`src/rtl/led_marquee_ctrl.sv`:
```
// LED marquee controller: loads a window of lit LEDs on start and steps it
// around a 16-bit display every STEP_DIV clocks. A button toggles RUN/PAUSE.
// Optional build macro MARQUEE_BOUNCE_EN: when defined, mode 2 bounces the
// window between the display ends. When undefined, mode 2 rotates left.
//
// state  | meaning
// -------+--------------------------------------------------------------
// IDLE   | display blank, prescaler cleared, waiting for start
// RUN    | prescaler counting, pattern steps when count reaches STEP_DIV-1
// PAUSE  | prescaler and pattern frozen until the next button edge
// (3)    | unreachable encoding, treated as IDLE
module led_marquee_ctrl #(
    parameter int unsigned STEP_DIV = 4
) (
    input  logic        clk,
    input  logic        rst,
    input  logic        start,
    input  logic        stop,
    input  logic        button,
    input  logic [2:0]  switch,
    input  logic [1:0]  mode,
    output logic [15:0] led,
    output logic [1:0]  state
);

    typedef enum logic [1:0] {
        ST_IDLE  = 2'd0,
        ST_RUN   = 2'd1,
        ST_PAUSE = 2'd2
    } state_t;

    localparam logic [7:0] PRESC_LAST = 8'(STEP_DIV - 1);

    state_t      state_q, state_d;
    logic [15:0] led_q, led_d;
    logic [7:0]  presc_q, presc_d;
    logic        button_q;
    logic        btn_edge;
    logic [15:0] led_load;
    logic [15:0] led_step;
`ifdef MARQUEE_BOUNCE_EN
    // 0 = moving left (towards led[15]), 1 = moving right
    logic        dir_q, dir_d, dir_step;
`endif

    assign btn_edge = button & ~button_q;
    // window of switch+1 ones, right-aligned
    assign led_load = 16'hFFFF >> (4'd15 - {1'b0, switch});

    // Pattern produced by one step in the current mode
    always_comb begin
        led_step = led_q;
`ifdef MARQUEE_BOUNCE_EN
        dir_step = dir_q;
`endif
        case (mode)
            2'd0: led_step = {led_q[14:0], led_q[15]};
            2'd1: led_step = {led_q[0], led_q[15:1]};
`ifdef MARQUEE_BOUNCE_EN
            2'd2: begin
                if (!dir_q && led_q[15]) begin
                    dir_step = 1'b1;
                    led_step = {1'b0, led_q[15:1]};
                end else if (dir_q && led_q[0]) begin
                    dir_step = 1'b0;
                    led_step = {led_q[14:0], 1'b0};
                end else if (dir_q) begin
                    led_step = {1'b0, led_q[15:1]};
                end else begin
                    led_step = {led_q[14:0], 1'b0};
                end
            end
`else
            2'd2: led_step = {led_q[14:0], led_q[15]};
`endif
            default: led_step = led_q;
        endcase
    end

    // Next-state logic: stop > start > button edge > step
    always_comb begin
        state_d = state_q;
        led_d   = led_q;
        presc_d = presc_q;
`ifdef MARQUEE_BOUNCE_EN
        dir_d   = dir_q;
`endif
        if (stop) begin
            state_d = ST_IDLE;
            led_d   = 16'h0000;
            presc_d = 8'd0;
`ifdef MARQUEE_BOUNCE_EN
            dir_d   = 1'b0;
`endif
        end else if (start) begin
            state_d = ST_RUN;
            led_d   = led_load;
            presc_d = 8'd0;
`ifdef MARQUEE_BOUNCE_EN
            dir_d   = 1'b0;
`endif
        end else begin
            case (state_q)
                ST_RUN: begin
                    if (btn_edge) begin
                        state_d = ST_PAUSE;
                    end else if (presc_q == PRESC_LAST) begin
                        presc_d = 8'd0;
                        led_d   = led_step;
`ifdef MARQUEE_BOUNCE_EN
                        dir_d   = dir_step;
`endif
                    end else begin
                        presc_d = presc_q + 8'd1;
                    end
                end
                ST_PAUSE: begin
                    if (btn_edge) state_d = ST_RUN;
                end
                default: begin
                    state_d = ST_IDLE;
                    led_d   = 16'h0000;
                    presc_d = 8'd0;
`ifdef MARQUEE_BOUNCE_EN
                    dir_d   = 1'b0;
`endif
                end
            endcase
        end
    end

    // State, pattern, prescaler and button history registers
    always_ff @(posedge clk or negedge rst) begin
        if (!rst) begin
            state_q  <= ST_IDLE;
            led_q    <= 16'h0000;
            presc_q  <= 8'd0;
            button_q <= 1'b0;
`ifdef MARQUEE_BOUNCE_EN
            dir_q    <= 1'b0;
`endif
        end else begin
            state_q  <= state_d;
            led_q    <= led_d;
            presc_q  <= presc_d;
            button_q <= button;
`ifdef MARQUEE_BOUNCE_EN
            dir_q    <= dir_d;
`endif
        end
    end

    assign led   = led_q;
    assign state = state_q;

endmodule

```
`config.mk`:
```
export PLATFORM = ihp-sg13g2
export DESIGN_NAME = led_marquee_ctrl
export DESIGN_NICKNAME = d
export VERILOG_FILES = /design/src/rtl/led_marquee_ctrl.sv
export SDC_FILE = /design/constraint.sdc
export NUM_CORES = 1
export LEC_CHECK = 0
export BUFFER_PORTS_ARGS = -buffer_cell sg13g2_buf_2
export CAP_MARGIN = 20
export CORE_MARGIN = 20
export CORE_UTILIZATION = 45
export DETAILED_ROUTE_END_ITERATION = 10
export PLACE_DENSITY = 0.76
export SLEW_MARGIN = 20
export SYNTH_ARGS = -nofsm -noshare
export SYNTH_HDL_FRONTEND = slang
export SYNTH_SLANG_ARGS = --single-unit
```
`constraint.sdc`:
```
create_clock -name clk -period 2.22 [get_ports clk]
set_input_delay 0.666 -clock clk [delete_from_list [all_inputs] [get_ports clk]]
set_output_delay 0.666 -clock clk [all_outputs]
set_load 0.01 [all_outputs]
```
* Word-level counts from Yosys, hierarchy flattened
Index checks and enable logic that the tools add are counted.
Storage, ports and cells: output and inout port bits 18, bits of input ports 10, flip-flop bits (word level) 27, logic and storage cells 41
Cells by class: eq/ne operators 11, muxes and demuxes 16, reductions and logical operators 5, add/sub/neg operators 2, bitwise gates (word level) 2, shift operators 1
Operators by type and width (count):
- 16-bit 2-to-1 mux | 4
- 16-bit one-hot mux with 2 select lines | 2
- 8-bit 2-to-1 mux | 4
- 4-bit != test (second input constant) | 4
- 8-bit one-hot mux with 2 select lines | 1
- 16-bit by 4-bit right shift with 16-bit output (first input constant) | 1
- 8-bit by 1-bit adder with 8-bit output (second input constant) | 1
- 8-bit by 2-bit equality test with 1-bit output (second input constant) | 1
- 2-bit 2-to-1 mux | 4
- 5-bit by 4-bit != test with 1-bit output (second input constant) | 1
- 2-bit by 1-bit equality test with 1-bit output (second input constant) | 2
- 2-bit equality test (second input constant) | 2
- 2-bit one-hot mux with 2 select lines | 1
- 2-bit AND reduction | 2
- 4-bit AND reduction | 1
- 4-bit by 3-bit subtractor with 4-bit output (first input constant) | 1
- 3-bit != test (second input constant) | 1
- 2-bit logical NOT | 1
- 2-bit OR reduction | 1
- 1-bit bitwise AND | 1
- 1-bit NOT | 1

* Depth between registers and ports, before layout
Gate-level depths: netlist of the first run.
word-level depth 8, depth in mapped cells 7, depth with buffers taken out 5

* Worst setup path after synthesis of the first run
OpenSTA, ideal clock, no wires.
kind input to register, start point in button, end point reg led_q[10] (netlist: led[10]), slack 0.700 ns, setup time 0.122 ns, stages 7, arrival time 1.398 ns, data required time 2.098 ns, path buffers 2, cells stage by stage nor2b_1 a21o_1 nand2_1 o21ai_1 buf_8 buf_16 mux2_1
On the way: cells in the longest elaborated chain, start to end 3
Ends and longest elaborated chain:
- from (decl) | RTL line 19 | input logic button,
- 1-bit bitwise AND | RTL line 46 | assign btn_edge = button & ~button_q;
- 4-bit != test (no line)
- 4-bit AND reduction (no line)
- to (signal assigned) | RTL line 144 | led_q <= led_d;
- to (decl) | RTL line 35 | logic [15:0] led_q, led_d;
Every way passes these cells. A chain may end at the register's enable or synchronous reset.

* Final worst setup path of the first run
start point in button, end point reg led_q[0] (netlist: led[0])
Same word-level chain as after synthesis.

==> results.md, run 1 <==
Place:
- The routability-driven placement congestion ratio is 0.490.
- The count of input and output buffers is 27.
- The detailed placement HPWL is 3.98 mm.
- The post-detailed-placement cell area is 3080 sq um.
- OpenSTA, run right after detailed placement, puts the worst setup slack at 0.337 ns.

Clocking:
- The post-cts gate resize count is 0.
- TritonCTS built the clock tree.
- The clock tree root buffer cell is sg13g2_buf_4.
- The clock latency at the later pin of the worst-skew pair is 0.20 ns.
- The H-tree generated during clock tree synthesis spans 2 levels.
- Clock tree synthesis inserted a total of 5 buffers.
- The clock edge transition at the registers on the reported setup and hold paths is 0.05 ns.
- For this design, the CTS-stage hold fixing added 0 buffers.
- The number of setup buffers added after CTS is 0.
- The buffer depth of the longest clock path is 2.
- The tree built by TritonCTS fans out to 27 sinks.

Logic synthesis:
- Synthesis handed over a netlist of about 160 instances.
- The number of storage elements in the synthesis netlist is 27.
- The post-synth net total is 174.
- The cell area after technology mapping is 2860 sq um.
- Yosys attributes the largest share of cell area to sg13g2_dfrbpq_1 46%, sg13g2_mux2_1 11%, sg13g2_nand2_1 6.6%, sg13g2_a21oi_1 6.3%, sg13g2_mux2_2 4.2%.
- The largest total area in the synthesized netlist belongs to sg13g2_dfrbpq_1.
- The mean instance size in the synthesized netlist is 17.5 sq um.
- After synthesis, the netlist uses 30 different library cells.
- Sorting the synthesized cells by how often they occur yields 27 x sg13g2_dfrbpq_1, 26 x sg13g2_nand2_1, 20 x sg13g2_a21oi_1.
- The sequential-to-total area share from yosys stat is 0.462.
- The most numerous cell in the Yosys netlist is sg13g2_dfrbpq_1.
- The total number of yosys warnings is 1.
- The share of the synthesized area in the top cell type is 0.462.
- The top flip-flop cell by instance count after synthesis is sg13g2_dfrbpq_1.

Power and ir drop:
- Summed over all cells, the static leakage comes to between 150 and 200 nW.
- The worst supply voltage drop on vdd is 0.00273 V.
- The completed layout was analyzed and its total power is 942 uW.
- In this run the power density over the cells is about 300 nW/um^2.

Worst setup path:
- The kind of capture point of the worst setup path is a flop.
- The sort of element at the start of the critical path is a primary input.
- At the worst endpoint, the required time is 2.31 ns.
- In this run the worst path has a maximum fanout of 7.
- The setup path with the least slack is of type primary input to flop.
- The data arrival time of the critical path is 1.77 ns.

STA:
- The max-fanout violation count is 0.
- Hold is met by 0.330 ns.
- The final worst slack is ~0.54 ns.
- The final number of setup-violating endpoints is 0.
- Static timing analysis puts the maximum clock frequency at 0.595 GHz.
- The final hold violation count came to 0.
- Setup total negative slack on the finished layout was measured at 0 ns.
- The share of the clock period used by the worst path is 0.756.
- For the pin with the worst max-slew slack, the measured transition is 0.456 ns.
- The clock arrives with approximately 0.0030 ns of skew.
- Setup repair after global routing left no endpoint under its margin.
- The max-slew violation count is 0.
- The final critical path time including I/O delays and setup is 1.68 ns.
- The worst-case headroom to the max-slew limit is 0.818.

Die:
- The boundary pin count is 28.
- In this run the horizontal extent of the chip is 120 microns.
- The core footprint is between 5000 and 6000 sq um.
- The overall die height is 120 microns.
- The area of the die is between 10000 and 15000 sq um.
- The floorplan has 20 rows.
- The well tap count is 0.
- The initial utilization of the core area, before any placement, comes to 0.478.

Route:
- The mean routed wirelength per cell is ~25 microns.
- For this run, design rule violations remaining after detail routing come to 0.
- The total number of vias is about 1200.
- Dividing the detail-routed via count by the number of cells gives 6.16.
- The count of nets left with antenna violations after detail routing is 0.
- The pre-antenna-repair detailed-routing pass consisted of 4 iterations.
- After the first detailed-routing iteration, the DRC count stood at 86.
- The total wirelength of the detailed-routed design is 5.12 mm.

Global route:
- The wire length of the first global-routing pass is approximately 8.4 mm.
- For this run, the total global-route usage over all layers was measured as 0.0528.
- Entering global routing, the biggest net connects 9 pins.
- The via count of the first global-routing pass came to about 1300.
- The initial antenna violation count is 0.
- The total overflow left after global routing is 0.

Min path:
- The class of the tightest hold or removal check is flop to flop.

Layout:
- Once layout is done, the placed cells without fillers occupy 3160 sq um.
- The area growth from synthesis to layout is 10.3%.
- The number of nets in the finished design is 212.
- Of the cells placed in the final design, the portion with a size suffix greater than 1 is 0.224.
- 0 antenna diodes ended up in the layout.

Run status:
- The flow ran to the end, and the final reports show no timing, DRC or antenna violations.

Flow run:
- The tool flagged a number of max-cap violations equal to 0.
## area by class of cell
class                   instances  area, sq um
multi-input cells             129         1430
clock buffers                   5         72.6
repair buffers                 37          319
flip-flops and latches         27         1320
clock inverters                 1         5.44
inverters                       2         10.9
fillers                       350         2830
## final timing paths
check	start	endpoint	slack [ns]	cells past startpoint
min reg2reg	presc_q[7]	presc_q[7]	0.33	2
min in group asynchronous	rst	led[9]	0.72	1
max in group asynchronous	rst	led[1]	1.20	2
max reg2reg	state[0]	led[0]	0.75	5
min	presc_q[7]	presc_q[7]	0.33	2
max	button	led[0]	0.54	7
## critical path, stage by stage
cell	delay [ns]
sg13g2_buf_2	0.06
sg13g2_nor2b_1	0.14
sg13g2_a21o_1	0.16
sg13g2_nand2_1	0.08
sg13g2_o21ai_1	0.21
sg13g2_buf_2	0.25
sg13g2_mux2_2	0.20
## through the flow
step | std cells | util
6_report | 201 | 0.528
2_1_floorplan | 164 | -
3_3_place_gp | 195 | 0.515
4_1_cts | 201 | 0.528
5_1_grt | 201 | 0.528
3_5_place_dp | 195 | 0.515
## registers in the layout, indices dropped and copies added, names as in the netlist
name	cells
led	16
presc_q	8
state	2
button_q	1
## cell usage in the layout (no fill, tap or decap), types with 2 or more instances in the layout
master / n
sg13g2_nand2_1: 26
sg13g2_or3_1: 2
sg13g2_a21o_1: 5
sg13g2_nor4_2: 2
sg13g2_buf_4: 5
sg13g2_nor2b_1: 3
sg13g2_inv_1: 3
sg13g2_nand4_1: 5
sg13g2_buf_2: 28
sg13g2_nor2_1: 12
sg13g2_mux2_1: 18
sg13g2_nand3_1: 3
sg13g2_o21ai_1: 9
sg13g2_a22oi_1: 3
sg13g2_or2_1: 2
sg13g2_mux2_2: 6
sg13g2_buf_1: 9
sg13g2_xnor2_1: 2
sg13g2_a21oi_1: 20
sg13g2_nand2b_1: 3
sg13g2_dfrbpq_1: 27
## where the power goes
part	internal [mW]	total [mW]	switching (mW)
clock	0.0847	0.188	0.103
combinational	0.0371	0.0785	0.0414
sequential	0.668	0.675	0.00777
## per-layer routing
metal   up-vias  wire, microns  global-route usage
Metal2      556           2860               0.138
Metal3        6           2230              0.0805
Metal1      677              -                   -
Metal5        -              0                   0
Metal4        0             38                   0
## kinds of logic (layout without fill, tap and decap cells)
group | Yosys count | count (layout) | synth area share
compound gates | 38 | 38 | 0.130
xor+xnor | 3 | 3 | 0.0152
buf+inv | 8 | 45 | 0.0393
flops | 27 | 27 | 0.462
mux | 24 | 24 | 0.156
simple gates | 64 | 64 | 0.198
Note: power is estimated with default switching activity, not from simulation.
==> run 2: changes to the inputs <==
==> constraint.sdc (replaced) <==
create_clock -name clk -period 1.75 [get_ports clk]
set_input_delay 0.525 -clock clk [delete_from_list [all_inputs] [get_ports clk]]
set_output_delay 0.525 -clock clk [all_outputs]
set_load 0.01 [all_outputs]
==> results.md, run 2 (synthesis results as in run 1) <==
Run status:
- The run finished with clean final reports.

STA:
- For the finished layout, the period the worst path requires is 1.53 ns.
- The max-fanout violation count is 0 (unchanged).
- The largest clock skew in the final design was 0.00358 ns (+0.000541 ns).
- The setup TNS is 0 ns (unchanged).
- The worst-case headroom to the max-slew limit was 0.835 (+0.0165).
- The pin slew with the least headroom to its limit is 0.415 ns (-0.0414 ns).
- Of the available clock period, the critical path in the final layout requires 0.875.
- The final number of setup-violating endpoints is 0 (unchanged).
- The smallest hold slack is 0.334 ns (+0.00471 ns).
- Setup repair after global routing left no endpoint under its margin.
- The max-slew violation count is 0 (unchanged).
- Timing would allow up to 0.653 GHz.
- The final hold violation count was 0 (unchanged).

Global route:
- The initial antenna violation count is 0 (unchanged).
- The total routing usage reported by global routing came to 0.0520 (-0.000871).
- The pin count of the biggest net entering global routing is 9 (unchanged).
- The global route total overflow came to 0 (unchanged).
- The wire length of the first global-routing pass is 8.33 mm (-0.51%).
- The via count of the first global-routing pass came to 1396 (+7.6%).

Clocking:
- TritonCTS built the clock tree.
- The number of clock sinks came to 27 (unchanged).
- The post-cts hold buffer count is 0 (unchanged).
- The clock tree root buffer cell is sg13g2_buf_4.
- The clock latency at the later pin of the worst-skew pair is 0.20 ns (about the same).
- The number of setup buffers added after CTS came to 0 (unchanged).
- The clock edge transition at the registers on the reported setup and hold paths was 0.05 ns (about the same).
- The post-cts gate resize count is 0 (unchanged).
- The buffer depth of the longest clock path is 2 (unchanged).
- The total CTS buffers is 5 (unchanged).
- The CTS H-tree depth is 2 (unchanged).

Layout:
- The final core utilization is 0.532 (+0.00455).
- The antenna diode instance count is 0 (unchanged).
- The multi-input logic area came to 1430 sq um (unchanged).
- The combined flip-flop and latch cell area was 1320 sq um (unchanged).
- The fraction of final layout cells with drive strength greater than 1 is 0.227 (+0.00272).
- Relative to the synthesized area, the layout overhead comes to 11.3%.
- The flip-flop count of the largest register, all copies and words added is 16 (unchanged).
- The design area was 3190 sq um (+0.86%).
- The number of nets in the finished design is 214 (+0.94%).
- Leaving out fill and tap cells, the most frequent cells in the layout are 27 x sg13g2_dfrbpq_1, 27 x sg13g2_buf_2, 26 x sg13g2_nand2_1, 20 x sg13g2_a21oi_1, 18 x sg13g2_mux2_1.
- The number of inserted filler cells in the final layout is 342 (-2.3%).

Worst setup path:
- The data arrival time of the critical path is 1.61 ns (-0.16 ns).
- Traced cell by cell, the critical path runs through buf_2, nor2b_1, a21o_1, nand2_1, o21ai_1, buf_4, mux2_2.
- The kind of capture point of the worst setup path is a flop.
- The peak fanout along the critical path came to 8 (+1).
- The worst stage delay on the critical path is 0.25 ns (about the same).
- The sort of element at the start of the critical path is a primary input.
- On the critical path, the stage with the largest delay is an instance of sg13g2_buf_4.
- The start-to-end type of the worst setup path is primary input to flop.
- The data required time at the worst endpoint is 1.83 ns (-0.48 ns).

Place:
- The post-detailed-placement cell area is 3110 sq um (+0.88%).
- The count of input and output buffers is 27 (unchanged).
- The detailed placement HPWL is 3.86 mm (-3.1%).
- The routability-driven placement congestion ratio came to 0.489 (about the same).

Power and ir drop:
- The leakage power is 189 nW (-0.10%).
- The power per unit of standard cell area was 374 nW/um^2 (+26%).
- The relative contribution of sequential cells to total power is 0.718 (about the same).
- The part of the total power dissipated in combinational logic was 0.084 (about the same).
- The overall power consumption was 1.19 mW (+27%).
- The reported net switching power is 190 uW (+25%).
- The portion of total power attributed to the clock network is 0.198 (about the same).
- The worst supply voltage drop on vdd is 0.00188 V (-31%).
- The switching portion of total power came to 0.159 (-0.00234).
- The internal power was 1.00 mW (+27%).

Route:
- The count of nets left with antenna violations after detail routing is 0 (unchanged).
- The DRC violations left is 0 (unchanged).
- The total wirelength of the detailed-routed design is 5.02 mm (-2.1%).
- The post-detailed-route via-to-cell ratio is 6.19 (+0.45%).
- The count of routing violations after the opening detailed-route iteration came to 68 (-21%).
- The number of iterations in the first detailed-routing pass is 4 (unchanged).
- The total number of vias was 1257 (+1.5%).
- The mean routed wirelength per cell is 24.7 microns (-3.1%).

Die:
- The starting density of the core is 0.478 (unchanged).
- The core footprint is 5990 sq um (unchanged).
- The count of standard-cell rows is 20 (unchanged).
- The horizontal die dimension is 120 microns (unchanged).
- The boundary pin count is 28 (unchanged).
- The well tap count is 0 (unchanged).
- The area of the die is 14300 sq um (unchanged).
- The overall die height is 120 microns (unchanged).

Flow run:
- The number of maximum-capacitance violations was 0 (unchanged).

Min path:
- The class of the tightest hold or removal check is flop to flop.
[run 2: per-stage QoR]
stage | instances | setup WS, ns
final | 203 | 0.219
after global placement | 197 | 0.0765
after CTS | 203 | 0.232
after floorplan | 164 | 0.371
after detailed placement | 197 | 0.0234
after global routing | 203 | 0.130
[run 2: path summary, 6_finish.rpt]
| kind | startpoint | endpoint | slack (ns) | cells past startpoint |
|---|---|---|---|---|
| worst max-delay path | button | led[1] | 0.22 | 7 |
| min in group asynchronous | rst | led[10] | 0.55 | 1 |
| worst min-delay path | presc_q[7] | presc_q[7] | 0.33 | 2 |
| worst min register to register | presc_q[7] | presc_q[7] | 0.33 | 2 |
| worst max register to register | state[1] | led[1] | 0.32 | 6 |
| max in group asynchronous | rst | presc_q[4] | 0.90 | 2 |
[run 2: layout make-up]
cell class / count / area share
Clock buffer: 5 / 0.0228
Clock inverter: 1 / 0.00171
Inverter: 2 / 0.00341
Multi-Input combinational cell: 129 / 0.448
Sequential cell: 27 / 0.415
Timing Repair Buffer: 39 / 0.109
[run 2: per-layer routing]
metal	track usage	routed length, microns
Metal2	0.134	2740
Metal3	0.0805	2200
Metal4	0	69
Metal5	0	0
[run 2: power groups by stage]
stage               combinational [mW]  sequential, mW  clock, mW
global placement                 0.100           0.869          0
floorplan                       0.0637           0.868          0
global route                     0.111           0.857      0.263
finish                           0.101           0.857      0.236
detailed placement               0.101           0.869          0
CTS                              0.102           0.856      0.245
[run 2: worst max-delay path: cells and delay by family]
kind | cells | cell delay (ns)
mux | 1 | 0.19
simple gates | 2 | 0.23
compound gates | 2 | 0.35
buf+inv | 2 | 0.31
==> run 3: changes to the inputs <==
--- a/config.mk
+++ b/config.mk
@@ -7,10 +7,12 @@
 export LEC_CHECK = 0
 export BUFFER_PORTS_ARGS = -buffer_cell sg13g2_buf_2
 export CAP_MARGIN = 20
+export CORE_ASPECT_RATIO = 0.75
 export CORE_MARGIN = 20
 export CORE_UTILIZATION = 45
 export DETAILED_ROUTE_END_ITERATION = 10
 export PLACE_DENSITY = 0.76
+export SETUP_SLACK_MARGIN = 0.5
 export SLEW_MARGIN = 20
 export SYNTH_ARGS = -nofsm -noshare
 export SYNTH_HDL_FRONTEND = slang
==> results.md, run 3 (synthesis results as in run 1) <==
Min path:
- The worst hold path begins at presc_q[7].
- The worst hold path belongs to the class flop to flop.

Die:
- The overall die height is 109 microns (-8.9%).
- The core footprint is 5890 sq um (-1.6%).
- The starting density of the core is 0.486 (+0.00781).
- The well tap count is 0 (unchanged).
- The area of the die is 14400 sq um (+0.46%).
- The horizontal die dimension is 132 microns (+10%).
- The boundary pin count is 28 (unchanged).
- The count of standard-cell rows is 17 (-15%).

Power and ir drop:
- The switching portion of total power is 0.166 (+0.00729).
- The power per unit of standard cell area is 368 nW/um^2 (-1.7%).
- The portion of total power attributed to the clock network is 0.200 (+0.002).
- The part of the total power dissipated in combinational logic is 0.092 (+0.008).
- The reported net switching power is 202 uW (+6.2%).
- The relative contribution of sequential cells to total power was 0.708 (-0.010).
- The internal power is 1.01 mW (+0.65%).
- The worst supply voltage drop on vdd is 0.00408 V (+120%).
- The leakage power is 177 nW (-6.4%).

STA:
- The final hold violation count came to 0 (unchanged).
- The final critical path time including I/O delays and setup was 1.26 ns (-0.273 ns).
- The max-slew violation count is 0 (unchanged).
- The max-fanout violation count was 0 (unchanged).
- The largest clock skew in the final design was 0.00539 ns (+0.00181 ns).
- Setup repair after global routing left no endpoint under its margin.
- The setup TNS was 0 ns (unchanged).
- The top achievable clock speed is 0.795 GHz (+22%).
- The final number of setup-violating endpoints is 0 (unchanged).
- The pin slew with the least headroom to its limit is 0.314 ns (-0.101 ns).
- The share of the clock period used by the worst path is 0.719 (-0.156).
- The worst-case headroom to the max-slew limit is 0.875 (+0.0402).

Place:
- The routability-driven placement congestion ratio was 0.497 (+1.6%).
- The count of input and output buffers is 27 (unchanged).
- The count of placed standard cells including taps is 196 (-0.51%).
- The detailed placement HPWL is 3.97 mm (+2.8%).

Layout:
- The flip-flop count of the largest register, all copies and words added is 16 (unchanged).
- The number of nets in the finished design is 223 (+4.2%).
- The fraction of final layout cells with drive strength greater than 1 is 0.250 (+0.0234).
- The antenna diode instance count is 0 (unchanged).
- The area growth from synthesis to layout is 14.9%.
- The most common cell after layout, fill and taps aside is sg13g2_buf_2.
- The combined flip-flop and latch cell area is 1320 sq um (+0.14%).
- The number of inserted filler cells in the final layout is 341 (-0.29%).
- The number of cells in the finished layout apart from fillers was 212 (+4.4%).
- The multi-input logic area came to 1440 sq um (+1.0%).
- The top cell types in the final layout, fill and taps aside, are 27 x sg13g2_buf_2, 26 x sg13g2_dfrbpq_1, 25 x sg13g2_nand2_1, 20 x sg13g2_a21oi_1, 18 x sg13g2_mux2_1.

Clocking:
- The total CTS buffers is 5 (unchanged).
- The clock edge transition at the registers on the reported setup and hold paths is 0.05 ns (about the same).
- The clock tree from TritonCTS is built.
- The tree is rooted in a sg13g2_buf_4.
- The buffer depth of the longest clock path is 2 (unchanged).
- The number of clock sinks is 27 (unchanged).
- The CTS H-tree depth is 2 (unchanged).
- The clock latency at the later pin of the worst-skew pair is 0.20 ns (about the same).

Route:
- The count of routing violations after the opening detailed-route iteration was 80 (+18%).
- The total wirelength of the detailed-routed design came to 5.40 mm (+7.7%).
- The DRC violations left is 0 (unchanged).
- The number of iterations in the first detailed-routing pass came to 4 (unchanged).
- The count of nets left with antenna violations after detail routing is 0 (unchanged).
- The post-detailed-route via-to-cell ratio is 6.29 (+1.5%).
- The mean routed wirelength per cell was 25.5 microns (+3.2%).
- The total number of vias is 1333 (+6.0%).

Worst setup path:
- The critical path starts at button.
- The data required time at the worst endpoint is 1.84 ns (about the same).
- STA classifies the critical path endpoint as a flop.
- The peak fanout along the critical path is 7 (-1).
- The setup path with the least slack is of type primary input to flop.
- The origin of the critical flop-to-flop path is state[0].
- The data arrival time of the critical path is 1.34 ns (-0.27 ns).
- The sort of element at the start of the critical path is a primary input.

Global route:
- The total routing usage reported by global routing was 0.0501 (-0.00185).
- The wire length of the first global-routing pass was 8.21 mm (-1.5%).
- The initial antenna violation count is 0 (unchanged).
- The via count of the first global-routing pass was 1330 (-4.7%).
- The pin count of the biggest net entering global routing is 9 (unchanged).
- The global route total overflow is 0 (unchanged).

Flow run:
- The number of maximum-capacitance violations was 0 (unchanged).

Run status:
- The flow ran to the end, and the final reports show no timing, DRC or antenna violations.
==> run 3: cell count changes in the layout (fill, tap and decap cells not counted), sizes merged <==
cell	previous run	this run
buf	44	53
==> run 3: critical path: stages <==
cell and delay (ns):
sg13g2_buf_8 0.05, sg13g2_nor2b_2 0.10, sg13g2_a21o_1 0.13, sg13g2_nand2_2 0.07
sg13g2_o21ai_1 0.10, sg13g2_buf_4 0.19, sg13g2_mux2_2 0.19
==> run 3: stage by stage <==
stage	hold slack (ns)	utilization	power, mW	worst slack [ns]	area [sq um]
detailed placement	0.323	0.526	0.970	0.127	3100
finish	0.346	0.559	1.21	0.492	3290
global placement	0.316	0.526	0.966	0.160	3100
global route	0.364	0.559	1.25	0.458	3290
CTS	0.336	0.551	1.21	0.502	3240
floorplan	0.297	-	0.935	0.404	2890
==> run 3: final timing paths <==
check	to	slack, ns	cells past startpoint
min in group asynchronous	state[1]	0.56	1
hold / removal	presc_q[7]	0.35	2
setup reg to reg	led[2]	0.53	6
max in group asynchronous	led[13]	0.90	2
setup / recovery	led[2]	0.49	7
hold reg to reg	presc_q[7]	0.35	2
==> run 3: timing repair <==
action / 4_1_cts / 5_1_grt
endpoints found under the setup margin: 15 / 16
resized for setup: 5 / 3
hold buffers: 0 / 0
setup buffers: 6 / 4
pin swaps: 3 / 2
==> run 3: final cells by class <==
cell class	count	area share
inverter	2	0.00331
clock buffer	5	0.0220
clock inverter	1	0.00165
multi-input combinational	129	0.439
sequential	27	0.402
timing repair buffer	48	0.132
==> run 3: power groups by stage <==
stage	registers (mW)	logic [mW]	clock network (mW)
floorplan	0.869	0.0663	0
global placement	0.868	0.0983	0
detailed placement	0.869	0.100	0
CTS	0.857	0.107	0.247
global route	0.858	0.118	0.270
finish	0.858	0.111	0.243
==> run 3: metal layers <==
layer   global-route usage  vias to the layer above  wire [microns]
Metal5                   0                        -               0
Metal4                   0                        0              84
Metal3              0.0804                       20            2370
Metal2               0.126                      615            2950
Metal1                   -                      698               -
